===== src/rtl/exe_mem_skid_reg.sv =====
// EXE->MEM pipeline register with valid/ready handshake, 2-entry skid buffer
// and synchronous flush; the head entry drives MEM, the skid entry absorbs back-pressure.
module exe_mem_skid_reg #(
    parameter int unsigned DATA_W = 32,
    parameter int unsigned DEST_W = 5
) (
    input  logic              clk,
    input  logic              rst,
    input  logic              flush,
    input  logic              in_valid,
    output logic              in_ready,
    input  logic              WB_EN_in,
    input  logic              MEM_R_EN_in,
    input  logic              MEM_W_EN_in,
    input  logic [DATA_W-1:0] PC_in,
    input  logic [DATA_W-1:0] ALU_result_in,
    input  logic [DATA_W-1:0] ST_val_in,
    input  logic [DEST_W-1:0] Dest_in,
    output logic              out_valid,
    input  logic              out_ready,
    output logic              WB_EN,
    output logic              MEM_R_EN,
    output logic              MEM_W_EN,
    output logic [DATA_W-1:0] PC,
    output logic [DATA_W-1:0] ALU_result,
    output logic [DATA_W-1:0] ST_val,
    output logic [DEST_W-1:0] Dest,
    output logic [1:0]        occupancy
);

    // Entry layout, MSB first: {WB_EN, MEM_R_EN, MEM_W_EN, PC, ALU_result, ST_val, Dest}
    localparam int unsigned ST_LSB   = DEST_W;
    localparam int unsigned ALU_LSB  = DEST_W + DATA_W;
    localparam int unsigned PC_LSB   = DEST_W + 2 * DATA_W;
    localparam int unsigned CTRL_LSB = DEST_W + 3 * DATA_W;
    localparam int unsigned ENTRY_W  = CTRL_LSB + 3;

    localparam logic [1:0] EMPTY = 2'd0;
    localparam logic [1:0] ONE   = 2'd1;
    localparam logic [1:0] FULL  = 2'd2;

    logic [1:0]         r_state;
    logic [1:0]         w_state_nxt;
    logic               r_in_ready;
    logic               r_out_valid;
    logic [ENTRY_W-1:0] r_head;
    logic [ENTRY_W-1:0] r_skid;
    logic [ENTRY_W-1:0] w_head_nxt;
    logic [ENTRY_W-1:0] w_skid_nxt;
    logic [ENTRY_W-1:0] w_in_entry;
    logic               w_push;
    logic               w_pop;

    assign w_in_entry = {WB_EN_in, MEM_R_EN_in, MEM_W_EN_in, PC_in, ALU_result_in, ST_val_in, Dest_in};
    assign w_push     = in_valid & r_in_ready;
    assign w_pop      = r_out_valid & out_ready;

    // State register; status flags are registered from the next state so no output is combinational
    always_ff @(posedge clk) begin
        if (rst) begin
            r_state     <= EMPTY;
            r_in_ready  <= 1'b1;
            r_out_valid <= 1'b0;
            r_head      <= '0;
            r_skid      <= '0;
        end else begin
            r_state     <= w_state_nxt;
            r_in_ready  <= (w_state_nxt != FULL);
            r_out_valid <= (w_state_nxt != EMPTY);
            r_head      <= w_head_nxt;
            r_skid      <= w_skid_nxt;
        end
    end

    // Next-state and entry steering; control bits of a vacated entry are cleared so bubbles carry no enables
    always_comb begin
        w_state_nxt = r_state;
        w_head_nxt  = r_head;
        w_skid_nxt  = r_skid;
        case (r_state)
            EMPTY: begin
                if (w_push) begin
                    w_head_nxt  = w_in_entry;
                    w_state_nxt = ONE;
                end
            end
            ONE: begin
                if (w_push && w_pop) begin
                    w_head_nxt = w_in_entry;
                end else if (w_push) begin
                    w_skid_nxt  = w_in_entry;
                    w_state_nxt = FULL;
                end else if (w_pop) begin
                    w_head_nxt  = {3'b000, r_head[CTRL_LSB-1:0]};
                    w_state_nxt = EMPTY;
                end
            end
            FULL: begin
                if (w_pop) begin
                    w_head_nxt  = r_skid;
                    w_skid_nxt  = {3'b000, r_skid[CTRL_LSB-1:0]};
                    w_state_nxt = ONE;
                end
            end
            default: begin
                w_state_nxt = EMPTY;
            end
        endcase
        if (flush) begin
            w_state_nxt = EMPTY;
            w_head_nxt  = {3'b000, r_head[CTRL_LSB-1:0]};
            w_skid_nxt  = {3'b000, r_skid[CTRL_LSB-1:0]};
        end
    end

    assign in_ready   = r_in_ready;
    assign out_valid  = r_out_valid;
    assign occupancy  = r_state;
    assign WB_EN      = r_head[CTRL_LSB+2];
    assign MEM_R_EN   = r_head[CTRL_LSB+1];
    assign MEM_W_EN   = r_head[CTRL_LSB];
    assign PC         = r_head[PC_LSB +: DATA_W];
    assign ALU_result = r_head[ALU_LSB +: DATA_W];
    assign ST_val     = r_head[ST_LSB +: DATA_W];
    assign Dest       = r_head[0 +: DEST_W];

endmodule

===== config.mk =====
export PLATFORM = asap7
export DESIGN_NAME = exe_mem_skid_reg
export DESIGN_NICKNAME = d
export VERILOG_FILES = /design/src/rtl/exe_mem_skid_reg.sv
export SDC_FILE = /design/constraint.sdc
export NUM_CORES = 1
export LEC_CHECK = 0
export BUFFER_PORTS_ARGS = -buffer_cell BUFx4_ASAP7_75t_R
export CAP_MARGIN = 20
export CORE_UTILIZATION = 50
export CORNER = TC
export CTS_BUF_LIST = BUFx16f_ASAP7_75t_R
export CTS_CLUSTER_SIZE = 40
export DETAILED_ROUTE_END_ITERATION = 8
export PLACE_DENSITY = 0.74
export SETUP_SLACK_MARGIN = 2.0
export SYNTH_ARGS = -nofsm -noshare
export SYNTH_HDL_FRONTEND = slang
export SYNTH_SLANG_ARGS = --single-unit

===== constraint.sdc =====
# times in ps, capacitances in fF
create_clock -name clk -period 300 [get_ports clk]
set_input_delay 15 -clock clk [delete_from_list [all_inputs] [get_ports clk]]
set_output_delay 15 -clock clk [all_outputs]
set_load 2 [all_outputs]

# Word-level counts from Yosys, hierarchy flattened
# Index checks and enable logic that the tools add are counted.
# word_totals
ramBits	0
inputBits	109
latchBits	0
romBits	0
elab_cells	47
reg_bits	212
mem_count	0
output_inout_bits	108
# classes
mux	15
div_mod_pow	0
shift	0
n_lt_le_gt_ge	0
reduce_logical	10
mul	0
bitwise_logic	5
addsub	0
eq_ne	10
# ops
cell	count
2-to-1 mux 104 bit	6
case mux 104 bit (3 select lines)	1
case mux 104 bit (2 select lines)	1
AND reduction 5 bit	3
2-to-1 mux 2 bit	6
inequality test 2 bit (second input constant)	6
inequality test 3 bit (second input constant)	2
case mux 2 bit (3 select lines)	1
AND reduction 4 bit	1
nonzero test 2 bit	2
inverter 1 bit	3
nonzero test 3 bit	1
bitwise AND 1 bit	2
equality test 2 x 1 -> 1 bit (second input constant)	1
equality test 2 bit (second input constant)	1
zero test 2 bit	1
OR reduction 2 bit	1
logical AND 1 bit	1

# Longest topological paths before layout
# logic_depth
word_depth	7
mapped_depth	8
depth_no_buf	5

# Worst setup path after synthesis
# No wires, ideal clock.
# synth_timing
path_type	register to register
startpoint	register r_state[1] (netlist: occupancy[1])
endpoint	register r_head[40]
synth_period_minus_slack_ps	261.4
arrival_ps	240.9
path_slack_ps	38.6
path_buffers	2
stages_incl_launch_ff	8
setup_time_ps	20.6
t_required_ps	279.4
cell_sequence	DFFHQNx1 -> INVx3 -> AND4x2 -> AOI22x1 -> BUFx6f -> BUFx6f -> AO21x1 -> AOI21x1
# synth_between
elab_chain_cells	3
elab_cells_between_ends	9
cone_classes	eq/ne (5); mux (1); reduce/logical (3)
# synth_rtl
element	line	rtl
from (decl)	42	logic [1:0] r_state;
from (signal assigned)	67	r_state <= w_state_nxt;
equality test 2 x 1 -> 1 bit (tied with other cells)	80	case (r_state)
inequality test 2 bit (no line) / nonzero test 3 bit (equally long branches)	--	
AND reduction 5 bit (no line)	--	
to (signal assigned)	70	r_head <= w_head_nxt;
to (decl)	46	logic [ENTRY_W-1:0] r_head;
# Parallel ways exist; a longest one is shown, timed or not.
# A chain may end at the register's enable or synchronous reset.

# Final worst setup path
# layout_timing
startpoint	register r_state[1] (netlist: occupancy[1])
endpoint	register r_skid[66]
# layout_between
elab_chain_cells	3
elab_cells_between_ends	5
cone_classes	eq/ne (2); mux (1); bitwise (1); reduce/logical (1)
# layout_rtl
element	line	rtl
equality test 2 bit	80	
inverter 1 bit (no line)	--	
AND reduction 5 bit (no line)	--	
to (signal assigned)	71	r_skid <= w_skid_nxt;
to (decl)	47	logic [ENTRY_W-1:0] r_skid;
# Parallel ways exist; a longest one is shown, timed or not.

==> summary.txt <==
Placement
  – Buffers on Ports: 216
  – Dpl ws: 24.5 ps
  – Final RePlAce weighted congestion: 0.552
  – Dpl hpwl: 2.08 mm

Worst setup path
  – Worst path slowest cell: DFFHQNx1
  – Top cell by count, worst path: OR3x1
  – CP arrival: 343 ps
  – Crit path kind: flip-flop to flip-flop
  – Max incr delay on CP: 75 ps
  – Max FO, Critical Path: 43
  – Critical Path Source: occupancy[1]
  – Startpoint types: flip-flop
  – FF-to-FF Start: occupancy[1]
  – Worst setup EP type: flip-flop
  – Critical-path cell list: INVx3, OR3x1, OR3x1, BUFx6f, OR2x2, AOI21x1, BUFx2
  – Data required time of the worst path: 356 ps
  – Reg-to-reg slack, setup: 12 ps
  – R2R cell count: 7

Die
  – Die ar.: 385 sq um
  – Die Wd: 19.6 um
  – Initial Util: 0.511
  – I/O pin count: 217
  – Die Y: 19.6 um
  – FP Rows: 64
  – Core Area: 303 sq um

Clocking
  – Post-CTS setup buffers: 0
  – CTS tree: built
  – Reg clk slew, reported paths: 17 ps
  – H-tree levels: 1
  – Sink Count: 212
  – CTS Root Cell: BUFx16f
  – Inserted Clock Buffers: 13
  – Post-cts resize count: 0
  – Max clock buf depth: 3
  – Hold-fix buffer count after cts: 91
  – Worst-Skew Late Latency: 66 ps

Pwr
  – Maximum vdd drop: 3880 uV
  – Leak: 180 nW
  – Pwr dens: 9990 mW/mm^2

Global route
  – Number of global-route vias before repair: 10,700
  – Global-route wire length before repair: 5.18 mm
  – Total track usage: 0.0998
  – Largest net degree at the start of global routing: 66
  – Grt ovf: 0

Worst hold path
  – Worst min-delay path class: primary input to flip-flop
  – Worst hold stages: 4
  – Hold Startpoint: PC_in[21]

Finish
  – Final net count: 1,542
  – Synth-to-Final Area Change: 20.2%
  – Fill cells: 1,520
  – Antenna Cells: 0
  – Share of cells above drive strength 1: 0.473

Drt
  – Initial DRC Count: 190
  – Drc violations: 0
  – 1st-pass router iterations: 4
  – DR vias/cell: 6.95
  – Final WL: 3.20 mm
  – Via count: 10,900
  – Number of routed nets with antenna violations: 0
  – Wire length per cell: 2.04 um

STA
  – Total negative slack: 0 ps
  – Final Max Tran Viols: 0
  – Max-slew headroom: 0.640
  – Min Tclk post-route: 288 ps
  – Slew @ Worst Pin: 115 ps
  – Setup Skew: 5.81 ps
  – Setup WS post-layout: 12.2 ps
  – Final hold slack: 0.00403 ps
  – Tcrit/Tclk final: 0.959
  – Final hold violations: 0
  – Setup violators final: 0
  – FMAX: 3470 MHz
  – RSZ-0062 raised after global routing: false

Logic synthesis
  – Post-Syn Area: 155 sq um
  – Register area share after synthesis: 0.399
  – Syn Inst Count: 1,182
  – Yosys Warn Count: 1
  – Mean area per synthesized cell: 0.131 sq um
  – Syn Nets: 1,291
  – Synth unique cells: 26
  – Synth Register Bits: 212

Job
  – Max Cap Viol: 0

Run status
  – Status: completed
final cells by class:
type                            count  area (sq um)  share of cell area
Clock inverter                      7         0.365             0.00195
Sequential cell                   212          61.8               0.332
Inverter                          112          4.99              0.0267
Clock buffer                       13          4.17              0.0224
Tap cell                          128          3.73              0.0200
Multi-Input combinational cell    755          78.7               0.422
Timing Repair Buffer              339          32.7               0.175
routing by layer:
metal	share of wire	GRT usage	wire [um]	vias up
M1	-	-	-	4391
M2	0.41	0.237	1310	5852
M3	0.47	0.200	1500	521
M4	0.087	0.0265	278	120
M5	0.035	0.0219	113	0
M6	0	0	0	0
M7	0	0	0	-
cell families (layout without fill, tap and decap cells):
| family | Yosys count | in the layout | share of synthesized area |
|---|---|---|---|
| simple gates | 330 | 330 | 0.186 |
| compound gates | 424 | 424 | 0.320 |
| buf+inv | 215 | 471 | 0.0938 |
| xor+xnor | 1 | 1 | 0.00103 |
| flops | 212 | 212 | 0.399 |
worst paths after layout:
kind / to
min reg2reg: r_head[102]
max reg2reg: r_skid[66]
min: r_head[90]
max: r_skid[66]
registers in the layout, summed over array words and instances (netlist names):
register,flops
in_ready,1
r_skid,104
occupancy,2
r_head,104
out_valid,1
critical path, delay by kind of cell, from the launching register on:
| family | cells | cell delay, ps |
|---|---|---|
| DFF | 1 | 75 |
| buffers and inverters | 3 | 78 |
| AOI/OAI and AO/OA | 1 | 12 |
| and+or+nand+nor | 3 | 105 |
synthesized netlist by cell type:
library cell	instances	area (sq um)
OR2x2	203	17.8
INVx1	108	4.72
AND3x1	7	0.612
AO32x1	1	0.117
AOI21x1	203	23.7
AND4x1	1	0.102
AO21x1	104	9.10
NOR2x1	5	0.437
BUFx6f	21	3.06
OR3x1	3	0.262
AOI22x1	1	0.146
OA222x2	3	0.525
XNOR2x2	1	0.160
INVx3	2	0.146
INVx2	2	0.117
AOI211x1	3	0.525
AND4x2	1	0.117
BUFx4f	10	1.17
BUFx3	6	0.525
BUFx2	66	4.81
NAND2x1	107	9.36
OA21x2	7	0.714
AND2x2	3	0.262
OA211x2	1	0.117
DFFHQNx1	212	61.8
OA22x2	101	14.7
power by group:
part	internal (mW)	total, mW	switching, mW
Sequential	0.890	0.912	0.0218
Clock	0.306	0.592	0.286
Combinational	0.190	0.359	0.169
Total	1.39	1.86	0.476
cells in the final DEF (no fill, tap or decap):
cell type and n:
BUFx4 215, DFFHQNx1 212, AOI21x1 203, OR2x2 203, INVx1 112, NAND2x1 107, AO21x1 104, OA22x2 101
BUFx2 93, BUFx3 15, BUFx16f 13, BUFx6f 11, AND3x1 7, OA21x2 7, NOR2x1 5, BUFx10 5
INVx2 4, INVx3 3, AND2x2 3, OA222x2 3, AOI211x1 3, OR3x1 3, AND4x1 1, AO32x2 1
OA211x2 1, AND4x2 1, AOI22x1 1, XNOR2x2 1
metrics by stage:
step / instances / total power, mW / area (sq um) / utilization
3_3_place_gp: 1453 / 1.28 / 175 / 0.578
5_1_grt: 1566 / 1.91 / 186 / 0.615
4_1_cts: 1564 / 1.87 / 186 / 0.614
2_1_floorplan: 1182 / 1.17 / 155 / -
6_report: 1566 / 1.86 / 186 / 0.615
3_5_place_dp: 1453 / 1.28 / 175 / 0.578
(Power assumes the default switching activity.)
